==> config.mk <==
export PLATFORM = ihp-sg13g2
export DESIGN_NAME = serial_comparator_flat
export DESIGN_NICKNAME = d
export VERILOG_FILES = /design/src/rtl/serial_comparator_if.sv /design/src/rtl/serial_comparator.sv /design/src/flat_wrapper.sv
export SDC_FILE = /design/constraint.sdc
export NUM_CORES = 1
export LEC_CHECK = 0
export BUFFER_PORTS_ARGS = -buffer_cell sg13g2_buf_2
export CAP_MARGIN = 20
export CORE_AREA = 20 20 83 86
export CTS_CLUSTER_SIZE = 7
export DETAILED_ROUTE_END_ITERATION = 10
export DIE_AREA = 0 0 103 106
export PLACE_DENSITY_LB_ADDON = 0.08
export SLEW_MARGIN = 10
export SYNTH_ARGS = -nofsm -noshare
export SYNTH_HDL_FRONTEND = slang
export SYNTH_SLANG_ARGS = --single-unit
==> constraint.sdc <==
create_clock -name clk -period 1.25 [get_ports clk]
set_input_delay 0.125 -clock clk [delete_from_list [all_inputs] [get_ports clk]]
set_output_delay 0.125 -clock clk [all_outputs]
set_load 0.02 [all_outputs]
==> src/rtl/serial_comparator_if.sv <==
// Handshake and result bundle for serial_comparator: start/a/b in, ready/busy/done and result flags out.
// master drives requests (the requester); slave is the comparator itself.
interface serial_comparator_if #(
    parameter int WIDTH = 4
);
    localparam int CW = $clog2(WIDTH) + 1;

    logic             start;
    logic [WIDTH-1:0] a;
    logic [WIDTH-1:0] b;
    logic             ready;
    logic             busy;
    logic             done;
    logic             a_bigger;
    logic             b_bigger;
    logic             equals;
    logic [CW-1:0]    bits_used;

    modport master (
        output start, a, b,
        input  ready, busy, done, a_bigger, b_bigger, equals, bits_used
    );

    modport slave (
        input  start, a, b,
        output ready, busy, done, a_bigger, b_bigger, equals, bits_used
    );
endinterface

==> src/rtl/serial_comparator.sv <==
// Bit-serial unsigned magnitude comparator, MSB first: done pulses n+1 cycles after accept (n = bits examined).
// start is only taken while ready; requests during COMPARE/DONE are dropped, results hold until overwritten.
module serial_comparator #(
    parameter int WIDTH = 4
) (
    input  logic                clk,
    input  logic                rst_n,
    serial_comparator_if.slave  cmp
);
    localparam int IW = $clog2(WIDTH);
    localparam int CW = IW + 1;

    typedef enum logic [1:0] {
        IDLE,
        COMPARE,
        DONE
    } state_t;

    state_t           state;
    state_t           state_nxt;
    logic [WIDTH-1:0] a_reg;
    logic [WIDTH-1:0] b_reg;
    logic [IW-1:0]    idx;
    logic [IW-1:0]    idx_nxt;
    logic [CW-1:0]    cnt;
    logic [CW-1:0]    cnt_nxt;

    logic             res_ld;
    logic             res_a;
    logic             res_b;
    logic             res_eq;
    logic [CW-1:0]    res_n;

    logic             a_bit;
    logic             b_bit;
    logic             accept;

    logic             a_bigger_q;
    logic             b_bigger_q;
    logic             equals_q;
    logic [CW-1:0]    bits_used_q;

    assign a_bit  = a_reg[idx];
    assign b_bit  = b_reg[idx];
    assign accept = (state == IDLE) && cmp.start;

    always_ff @(posedge clk or negedge rst_n) begin
        if (!rst_n) begin
            state <= IDLE;
        end else begin
            state <= state_nxt;
        end
    end

    always_comb begin
        state_nxt = state;
        idx_nxt   = idx;
        cnt_nxt   = cnt;
        res_ld    = 1'b0;
        res_a     = 1'b0;
        res_b     = 1'b0;
        res_eq    = 1'b0;
        res_n     = cnt + CW'(1);
        case (state)
            IDLE: begin
                if (cmp.start) begin
                    state_nxt = COMPARE;
                    idx_nxt   = IW'(WIDTH - 1);
                    cnt_nxt   = '0;
                end
            end
            COMPARE: begin
                cnt_nxt = cnt + CW'(1);
                // First differing bit from the MSB decides; idx==0 with no difference means equal.
                if (a_bit != b_bit) begin
                    res_ld    = 1'b1;
                    res_a     = a_bit;
                    res_b     = b_bit;
                    state_nxt = DONE;
                end else if (idx == '0) begin
                    res_ld    = 1'b1;
                    res_eq    = 1'b1;
                    state_nxt = DONE;
                end else begin
                    idx_nxt = idx - IW'(1);
                end
            end
            DONE: begin
                state_nxt = IDLE;
            end
            default: begin
                state_nxt = IDLE;
            end
        endcase
    end

    always_ff @(posedge clk or negedge rst_n) begin
        if (!rst_n) begin
            a_reg <= '0;
            b_reg <= '0;
            idx   <= '0;
            cnt   <= '0;
        end else begin
            idx <= idx_nxt;
            cnt <= cnt_nxt;
            if (accept) begin
                a_reg <= cmp.a;
                b_reg <= cmp.b;
            end
        end
    end

    always_ff @(posedge clk or negedge rst_n) begin
        if (!rst_n) begin
            a_bigger_q  <= 1'b0;
            b_bigger_q  <= 1'b0;
            equals_q    <= 1'b0;
            bits_used_q <= '0;
        end else if (res_ld) begin
            a_bigger_q  <= res_a;
            b_bigger_q  <= res_b;
            equals_q    <= res_eq;
            bits_used_q <= res_n;
        end
    end

    assign cmp.ready     = (state == IDLE);
    assign cmp.busy      = (state == COMPARE);
    assign cmp.done      = (state == DONE);
    assign cmp.a_bigger  = a_bigger_q;
    assign cmp.b_bigger  = b_bigger_q;
    assign cmp.equals    = equals_q;
    assign cmp.bits_used = bits_used_q;
endmodule

==> src/flat_wrapper.sv <==
// flat-port wrapper written by rule: the top's interface ports become plain ports
module serial_comparator_flat 
#(
    parameter int WIDTH = 4
)
  (clk, rst_n, cmp_start, cmp_a, cmp_b, cmp_ready, cmp_busy, cmp_done, cmp_a_bigger, cmp_b_bigger, cmp_equals, cmp_bits_used);
  serial_comparator_if #(.WIDTH(WIDTH)) cmp_i ();
  input  logic clk;
  input  logic rst_n;
  input wire logic [$bits(cmp_i.start)-1:0] cmp_start;
  input wire logic [$bits(cmp_i.a)-1:0] cmp_a;
  input wire logic [$bits(cmp_i.b)-1:0] cmp_b;
  output wire logic [$bits(cmp_i.ready)-1:0] cmp_ready;
  output wire logic [$bits(cmp_i.busy)-1:0] cmp_busy;
  output wire logic [$bits(cmp_i.done)-1:0] cmp_done;
  output wire logic [$bits(cmp_i.a_bigger)-1:0] cmp_a_bigger;
  output wire logic [$bits(cmp_i.b_bigger)-1:0] cmp_b_bigger;
  output wire logic [$bits(cmp_i.equals)-1:0] cmp_equals;
  output wire logic [$bits(cmp_i.bits_used)-1:0] cmp_bits_used;
  assign cmp_i.start = cmp_start;
  assign cmp_i.a = cmp_a;
  assign cmp_i.b = cmp_b;
  assign cmp_ready = cmp_i.ready;
  assign cmp_busy = cmp_i.busy;
  assign cmp_done = cmp_i.done;
  assign cmp_a_bigger = cmp_i.a_bigger;
  assign cmp_b_bigger = cmp_i.b_bigger;
  assign cmp_equals = cmp_i.equals;
  assign cmp_bits_used = cmp_i.bits_used;
  serial_comparator #(.WIDTH(WIDTH)) u_core (.clk(clk), .rst_n(rst_n), .cmp(cmp_i));
endmodule
==> impl_metrics.csv, run 1 <==
group,metric,value,unit
sta,setup_ws,0.140,ns
die,ios,20,
clock_network,clock-sinks,21,
worst_setup_path,crit_path_cell_trace,"mux4_1 > xnor2_1 > a221oi_1 > a21oi_1",
worst_setup_path,critical-path-max-stage-delay,0.34,ns
sta,holdWs,0.113,ns
global_route,antenna_found_initial,0,
placement,dp_hpwl,2200,um
routing,via_per_inst,5.84,
sta,clock_skew,0.00158,ns
sta,timing.fmax,901,MHz
logic_synthesis,synthTopCellsByArea,"dfrbpq_1, mux2_1, mux4_1",
worst_setup_path,cp.required,1.33,ns
logic_synthesis,ys_seq_elements,21,
placement,port_buffers,19,
die,num_rows,16,
routing,num_vias,683,
logic_synthesis,yosysMostFrequentCell,"dfrbpq_1",
logic_synthesis,synth_common_cells,"dfrbpq_1, mux2_1, nor2_1",
logic_synthesis,yosysTopAreaCellShare,56.5,%
layout,area.growth.synth_to_final,13.3,%
clock_network,cts_max_level,2,
routing,routed_wirelength,2780,um
die,die_x,103,um
logic_synthesis,synthesis.area,1820,um2
power_and_ir_drop,power_density,1260,nW/um2
routing,drc,0,
worst_setup_path,cp_top_family,"multiplexers",
logic_synthesis,synth_cell_types,19,
status,status,"completed",
layout,multi_input_area,720,um2
power_and_ir_drop,ir_drop,5360,uV
clock_network,cts-root-buf,"buf_2",
power_and_ir_drop,p_leak,0.116,uW
worst_setup_path,end_kind,"flip-flop",
clock_network,cts_setup_buffers,0,
global_route,grt-ovfl-total,0,
placement,finalWeightedCongestion,0.491,
logic_synthesis,ys.flop_type,"dfrbpq_1",
worst_setup_path,critPathMaxFanout,8,
die,die_h,106,um
sta,grt_setup_unrepaired,"false",
sta,drv_fanout,0,
global_route,grt_pass1_wl,4510,um
sta,slew_viol_final,0,
worst_setup_path,critical_path.startpoint_type,"flip-flop",
logic_synthesis,syn_inst,88,
layout,regArea,1030,um2
global_route,grt_usage,3.98,%
logic_synthesis,yosysSeqAreaShare,56.5,%
layout,num-fill-cells,216,
clock_network,cts_buffers,5,
min_path,min_path_type,"in2reg",
layout,final_nets,127,
clock_network,clkTransAtPathRegs,0.06,ns
global_route,grt_max_degree,9,
logic_synthesis,yosysTopAreaCell,"dfrbpq_1",
clock_network,cts_tree,"done",
worst_setup_path,path_class,"reg2reg",
sta,setup-tns-final,0,ns
worst_setup_path,critPathArrivalTime,1.19,ns
logic_synthesis,synthesis.nets,99,
layout,drive_above_1_share,22.2,%
sta,relSlewSlack,87.8,%
layout,diodes,0,
worst_setup_path,path_buf_inv,0,
die,core,3770,um2
sta,worst_slew_pin_slew,0.305,ns
sta,hold_violations,0,
clock_network,hold_buffers,0,
worst_setup_path,slowest_stage,"mux4_1",
clock_network,clockBufferDepth,2,
clock_network,cts_resized,0,
routing,drt.antenna.violating_nets,0,
job,drv_cap,0,
routing,firstDrtPassIters,4,
sta,finalSetupViolations,0,
placement,post-place-ws,0.150,ns
die,die_area,10900,um2
routing,drtIter0Drc,46,
clock_network,clk_latency,0.20,ns
routing,wl_per_cell,23.8,um
sta,min_period,1.11,ns
global_route,grt_pass1_vias,762,
die,n_tap_cell,0,
die,initial_core_util,48.2,%
logic_synthesis,synth-warning-count,1,
sta,min_period_over_period,88.8,%
logic_synthesis,syn_area_per_cell,20.7,um2
==> layout by cell type, fill, tap and decap left out <==
cell type	instances
buf_2	24
nand2_1	7
mux2_2	1
a22oi_1	3
buf_1	4
mux2_1	12
inv_4	1
nor2b_1	1
a221oi_1	2
nor2_1	8
a21oi_1	4
inv_1	10
a21o_1	1
dfrbpq_1	21
mux4_1	2
o21ai_1	6
nand2b_1	4
xor2_1	1
xnor2_1	5
==> metrics by stage <==
step	cell area (um2)	std cells	power, uW	utilization, %
2_1_floorplan	1820	88	2160	-
3_3_place_gp	2000	109	2390	53.0
3_5_place_dp	2000	109	2410	53.0
6_report	2060	117	2600	54.6
4_1_cts	2060	117	2630	54.6
5_1_grt	2060	117	2770	54.6
==> power by group <==
part | switching [uW] | total [uW] | internal [uW]
Sequential | 164 | 1480 | 1310
Clock | 144 | 231 | 87.0
Combinational | 413 | 896 | 482
==> final timing paths <==
check / from / slack, ns / cells after the start / to
worst max-delay path: u_core.idx[0]$_DFFE_PN0P_ / 0.14 / 4 / u_core.idx[0]$_DFFE_PN0P_
worst min-delay path: cmp_b[1] / 0.11 / 2 / u_core.b_reg[1]$_DFFE_PN0P_
worst max register to register: u_core.idx[0]$_DFFE_PN0P_ / 0.14 / 4 / u_core.idx[0]$_DFFE_PN0P_
worst min register to register: u_core.cmp.equals$_DFFE_PN0P_ / 0.29 / 2 / u_core.cmp.equals$_DFFE_PN0P_
max in group asynchronous: rst_n / 0.80 / 2 / u_core.cnt[0]$_DFFE_PN0P_
min in group asynchronous: rst_n / 0.16 / 1 / u_core.idx[1]$_DFFE_PN0P_
==> cell families after synthesis <==
group / after synthesis / synth area share (%)
mux: 15 / 17.2
buf+inv: 10 / 3.89
compound gates: 16 / 9.07
simple gates: 20 / 8.48
xor+xnor: 6 / 4.79
flops: 21 / 56.5
==> final cells by class <==
cell class                      instances  area share (%)
Multi-Input combinational cell         57            34.9
Inverter                                8            2.38
Clock buffer                            5            2.20
Sequential cell                        21            49.9
Clock inverter                          3           0.792
Timing Repair Buffer                   23            9.77
==> metal layers <==
layer,GRT usage (%),wire [um],vias up,part of all wire [%]
Metal2,9.52,1450,300,52
Metal4,0,13,0,0.47
Metal5,0,0,-,0
Metal1,-,-,377,-
Metal3,6.78,1320,6,47
Power figures use the tool's default switching activity.
==> inputs of run 2 (changes only) <==
--- a/config.mk
+++ b/config.mk
@@ -11,7 +11,8 @@
 export CTS_CLUSTER_SIZE = 7
 export DETAILED_ROUTE_END_ITERATION = 10
 export DIE_AREA = 0 0 103 106
-export PLACE_DENSITY_LB_ADDON = 0.08
+export PLACE_DENSITY = 0.7
+export REMOVE_ABC_BUFFERS = 1
 export SLEW_MARGIN = 10
 export SYNTH_ARGS = -nofsm -noshare
 export SYNTH_HDL_FRONTEND = slang
==> run 2 against run 1 <==
Combinational power rose by 0.4%. Highest routed layer unchanged. Die area did not move. Via count fell by 1.2%. Total power rose by 0.33%. Critical path depth did not move. Sequential power barely moved. Sequential share of layout area did not move. Fmax fell by 1.1%. Critical path type unchanged.
==> impl_metrics.csv, run 2 (synthesis gave the netlist of run 1 again) <==
group,metric,value,unit
placement,post_dp_cell_area,2000,um2
die,num_rows,16,
power_and_ir_drop,pwr-share-clk,8.8,%
layout,final_common_cell,"buf_2",
sta,min_period_over_period,89.7,%
power_and_ir_drop,power_density,1270,nW/um2
min_path,min_path_type,"in2reg",
worst_setup_path,critPathMaxFanout,5,
sta,grt_setup_unrepaired,"false",
layout,drive_above_1_share,22.2,%
power_and_ir_drop,pwr-share-comb,34.4,%
sta,relSlewSlack,86.9,%
layout,final_nets,127,
sta,drv_fanout,0,
clock_network,clock-sinks,21,
clock_network,cts_tree,"done",
min_path,hp-start,"cmp_b[1]",
layout,diodes,0,
placement,dp_hpwl,2190,um
power_and_ir_drop,switchingPower,730,uW
die,n_tap_cell,0,
power_and_ir_drop,p_leak,0.118,uW
sta,slew_viol_final,0,
clock_network,clockBufferDepth,2,
die,die_area,10900,um2
global_route,grt_pass1_vias,712,
clock_network,clk_latency,0.20,ns
routing,drtIter0Drc,40,
job,drv_cap,0,
clock_network,hold_buffers,0,
clock_network,cts_setup_buffers,0,
clock_network,cts_buffers,5,
sta,worst_slew_pin_slew,0.328,ns
clock_network,clkTransAtPathRegs,0.06,ns
routing,firstDrtPassIters,4,
layout,area.growth.synth_to_final,13.3,%
sta,finalSetupViolations,0,
sta,timing.fmax,891,MHz
die,initial_core_util,48.2,%
sta,setup-tns-final,0,ns
die,core,3770,um2
worst_setup_path,cp.required,1.34,ns
sta,hold_violations,0,
routing,drc,0,
layout,mostFrequentLayoutCells,"buf_2, dfrbpq_1, mux2_1",
layout,design_area,2060,um2
sta,min_period,1.12,ns
status,status,"completed",
routing,via_per_inst,5.77,
worst_setup_path,critical_path.startpoint_type,"flip-flop",
routing,drt.antenna.violating_nets,0,
global_route,grt_max_degree,9,
routing,wl_per_cell,24.1,um
global_route,antenna_found_initial,0,
die,die_x,103,um
die,die_h,106,um
sta,clock_skew,0.00204,ns
placement,finalWeightedCongestion,0.493,
global_route,grt-ovfl-total,0,
worst_setup_path,cp-startpoint,"u_core.idx[1]$_DFFE_PN0P_",
power_and_ir_drop,switching_share,27.9,%
routing,routed_wirelength,2820,um
global_route,grt_usage,3.94,%
power_and_ir_drop,internal_power,1880,uW
worst_setup_path,critPathArrivalTime,1.21,ns
worst_setup_path,end_kind,"flip-flop",
worst_setup_path,r2r_start,"u_core.idx[1]$_DFFE_PN0P_",
global_route,grt_pass1_wl,4450,um
clock_network,cts_max_level,2,
power_and_ir_drop,power_frac_seq,56.7,%
routing,num_vias,675,
power_and_ir_drop,ir_drop,7320,uV
die,ios,20,
worst_setup_path,path_class,"reg2reg",
clock_network,cts_resized,0,
clock_network,cts-root-buf,"buf_2",
placement,port_buffers,19,
-- run 2: cell counts in the layout (fill, tap and decap cells not counted) --
Identical to the previous run, type by type.
-- run 2: worst paths after layout --
path,to,slack [ns],cells after the start
hold / removal,u_core.b_reg[1]$_DFFE_PN0P_,0.11,2
setup / recovery,u_core.cmp.bits_used[0]$_DFFE_PN0P_,0.13,4
setup reg to reg,u_core.cmp.bits_used[0]$_DFFE_PN0P_,0.13,4
max in group asynchronous,u_core.cmp.bits_used[1]$_DFFE_PN0P_,0.79,2
min in group asynchronous,u_core.b_reg[0]$_DFFE_PN0P_,0.17,1
hold reg to reg,u_core.cmp.equals$_DFFE_PN0P_,0.29,2
-- run 2: final cells by class --
cell class | count | area [um2]
clock inverters | 3 | 16.3
repair buffers | 23 | 201
flip-flops and latches | 21 | 1030
inverters | 8 | 49.0
clock buffers | 5 | 45.4
multi-input cells | 57 | 720
fillers | 205 | 1710
-- run 2: power by group through the flow --
stage	Sequential [uW]	Clock, uW	Combinational, uW
6_report	1480	231	900
5_1_grt	1510	269	988
4_1_cts	1490	241	914
3_5_place_dp	1500	0	905
3_3_place_gp	1500	0	888
2_1_floorplan	1500	0	651
-- run 2: metal layers --
metal	GRT usage, %	routed length, um	vias to the layer above
Metal5	0	0	-
Metal4	0	5	0
Metal3	5.89	1250	4
Metal2	10.6	1570	295
Metal1	-	-	376
-- run 2: per-stage QoR --
| stage | total power [uW] | util, % | instances | hold slack, ns | setup WS (ns) |
|---|---|---|---|---|---|
| after floorplan | 2150 | - | 86 | 0.222 | 0.208 |
| after global placement | 2380 | 53.0 | 109 | 0.280 | 0.113 |
| after detailed placement | 2410 | 53.0 | 109 | 0.277 | 0.122 |
| after CTS | 2640 | 54.6 | 117 | 0.107 | 0.108 |
| after global routing | 2770 | 54.6 | 117 | 0.0854 | 0.0379 |
| final | 2610 | 54.6 | 117 | 0.114 | 0.128 |
-- run 2: worst max-delay path, cell delays in order, from the launching register on --
cell and delay, ns:
dfrbpq_1 0.25, inv_4 0.06, mux2_1 0.16, a221oi_1 0.31
mux2_1 0.23
==> inputs of run 3 (changes only) <==
--- a/config.mk
+++ b/config.mk
@@ -5,13 +5,14 @@
 export SDC_FILE = /design/constraint.sdc
 export NUM_CORES = 1
 export LEC_CHECK = 0
+export ABC_AREA = 1
 export BUFFER_PORTS_ARGS = -buffer_cell sg13g2_buf_2
 export CAP_MARGIN = 20
-export CORE_AREA = 20 20 83 86
+export CORE_AREA = 18 18 81 84
 export CTS_CLUSTER_SIZE = 7
 export DETAILED_ROUTE_END_ITERATION = 10
-export DIE_AREA = 0 0 103 106
-export PLACE_DENSITY = 0.7
+export DIE_AREA = 0 0 99 102
+export PLACE_DENSITY = 0.73
 export REMOVE_ABC_BUFFERS = 1
 export SLEW_MARGIN = 10
 export SYNTH_ARGS = -nofsm -noshare
==> run 3 against run 2 <==
Total power up 7.1%. Critical path type unchanged. Fmax is 2.1% higher. First-iteration DRC count up 13%. Via count grew 24%.
==> impl_metrics.csv, run 3 <==
group,metric,value,unit
placement,dp_hpwl,2470,um
min_path,min_path_type,"in2reg",
clock_network,cts_tree,"done",
logic_synthesis,synth_cell_types,22,
logic_synthesis,ys.flop_type,"dfrbpq_1",
power_and_ir_drop,p_leak,0.124,uW
sta,grt_setup_unrepaired,"false",
logic_synthesis,yosysTopAreaCellShare,53.3,%
logic_synthesis,synth_common_cells,"nand2_1, dfrbpq_1, nand3_1",
clock_network,cts-root-buf,"buf_2",
clock_network,cts_resized,0,
die,num_rows,17,
routing,firstDrtPassIters,4,
global_route,grt-ovfl-total,0,
placement,finalWeightedCongestion,0.471,
layout,num-fill-cells,238,
worst_setup_path,critPathMaxFanout,7,
layout,final_nets,158,
die,n_tap_cell,0,
sta,setup-tns-final,0,ns
global_route,antenna_found_initial,0,
routing,drc,0,
global_route,grt_pass1_vias,856,
sta,clock_skew,0.00340,ns
die,initial_core_util,48.1,%
sta,min_period,1.10,ns
sta,slew_viol_final,0,
layout,area.growth.synth_to_final,13.3,%
die,die_area,10100,um2
die,ios,20,
clock_network,clk_latency,0.19,ns
clock_network,cts_setup_buffers,0,
logic_synthesis,synth-xor-area-share,1.50,%
die,die_x,99,um
global_route,grt_pass1_wl,5030,um
global_route,grt_max_degree,9,
clock_network,clockBufferDepth,2,
placement,place_inst,140,
routing,dr_wl_metal3,1320,um
power_and_ir_drop,p_total,2800,uW
worst_setup_path,critical_path.startpoint_type,"flip-flop",
sta,min_period_over_period,87.9,%
routing,metal2_length,1690,um
logic_synthesis,synth_compound_area_share,3.29,%
status,status,"completed",
logic_synthesis,synth_comb_area_leader,"simple AND/OR/NAND/NOR gates",
global_route,grt_usage,4.67,%
routing,via_per_inst,5.67,
layout,final_common_cell,"buf_2",
logic_synthesis,synth-simple-area-share,31.8,%
logic_synthesis,syn_inst,118,
logic_synthesis,syn_area_per_cell,16.4,um2
worst_setup_path,cp.required,1.33,ns
power_and_ir_drop,ir_drop,18300,uV
sta,timing.fmax,910,MHz
logic_synthesis,synth.area.mux_share,5.64,%
placement,port_buffers,19,
clock_network,clock-sinks,21,
worst_setup_path,critPathArrivalTime,1.18,ns
logic_synthesis,yosysSeqAreaShare,53.3,%
routing,drtIter0Drc,45,
sta,finalSetupViolations,0,
worst_setup_path,path_class,"reg2reg",
routing,routed_wirelength,3090,um
power_and_ir_drop,power_density,1280,nW/um2
layout,final_cells,148,
worst_setup_path,end_kind,"flip-flop",
logic_synthesis,synth-warning-count,1,
routing,metal4_length,78,um
layout,final_core_util,54.5,%
logic_synthesis,yosysTopAreaCell,"dfrbpq_1",
logic_synthesis,synthTopCellsByArea,"dfrbpq_1, nand2_1, nand3_1",
logic_synthesis,synthesis.area,1930,um2
clock_network,hold_buffers,0,
sta,worst_slew_pin_slew,0.223,ns
routing,wl_per_cell,20.9,um
die,core,4010,um2
clock_network,cts_max_level,2,
layout,mostFrequentLayoutCells,"buf_2, nand2_1, dfrbpq_1",
layout,drive_above_1_share,29.7,%
die,die_h,102,um
sta,hold_violations,0,
sta,drv_fanout,0,
routing,num_vias,839,
clock_network,clkTransAtPathRegs,0.06,ns
clock_network,cts_buffers,5,
job,drv_cap,0,
layout,diodes,0,
logic_synthesis,yosysMostFrequentCell,"nand2_1",
sta,relSlewSlack,91.1,%
logic_synthesis,ys_seq_elements,21,
routing,drt.antenna.violating_nets,0,
==> run 3: layer usage <==
layer / share of wire (%) / vias up / GRT usage, %
Metal1: - / 452 / -
Metal2: 55 / 373 / 12.4
Metal3: 43 / 14 / 6.84
Metal4: 2.5 / 0 / 0
Metal5: 0 / - / 0
==> run 3: kinds of logic after synthesis <==
family,count (synthesis)
AO/OA/AOI/OAI,7
XOR/XNOR,2
buffers and inverters,12
flip-flops,21
multiplexers,6
AND/OR/NAND/NOR,70
==> run 3: metrics by stage <==
| step | hold slack, ns | setup WS [ns] | area [um2] |
|---|---|---|---|
| global placement | 0.282 | 0.224 | 2120 |
| floorplan | 0.222 | 0.265 | 1910 |
| global route | 0.0736 | 0.0156 | 2190 |
| CTS | 0.0944 | 0.144 | 2190 |
| detailed placement | 0.287 | 0.169 | 2120 |
| finish | 0.103 | 0.152 | 2190 |
==> run 3: critical path, stage by stage, from the launching register on <==
cell and delay (ns):
dfrbpq_1 0.33, nand2_1 0.12, nand3_1 0.06, nand2_1 0.09, nand2_2 0.07, nand3_1 0.16, nand2_2 0.07, nand2_1 0.05
nand2_1 0.04
==> run 3: power breakdown <==
| part | internal (uW) | total [uW] | switching, uW |
|---|---|---|---|
| combinational | 448 | 1080 | 635 |
| clock | 87.0 | 228 | 140 |
| sequential | 1340 | 1490 | 147 |
| total | 1880 | 2800 | 923 |
==> run 3: cell type report <==
type	instances	area, um2	share of cell area, %
flip-flops and latches	21	1030	47.1
multi-input cells	85	815	37.3
repair buffers	24	210	9.63
inverters	10	70.8	3.24
clock buffers	5	45.4	2.07
clock inverters	3	16.3	0.747
==> run 3: final timing paths <==
| check | endpoint | cells past startpoint | from | slack (ns) |
|---|---|---|---|---|
| min reg2reg | u_core.cmp.bits_used[1]$_DFFE_PN0P_ | 2 | u_core.cmp.bits_used[1]$_DFFE_PN0P_ | 0.30 |
| min | u_core.a_reg[1]$_DFFE_PN0P_ | 3 | cmp_a[1] | 0.10 |
| max in group asynchronous | u_core.cnt[1]$_DFFE_PN0P_ | 2 | rst_n | 0.83 |
| max | u_core.idx[0]$_DFFE_PN0P_ | 8 | u_core.idx[0]$_DFFE_PN0P_ | 0.15 |
| min in group asynchronous | u_core.b_reg[1]$_DFFE_PN0P_ | 1 | rst_n | 0.15 |
| max reg2reg | u_core.idx[0]$_DFFE_PN0P_ | 8 | u_core.idx[0]$_DFFE_PN0P_ | 0.15 |
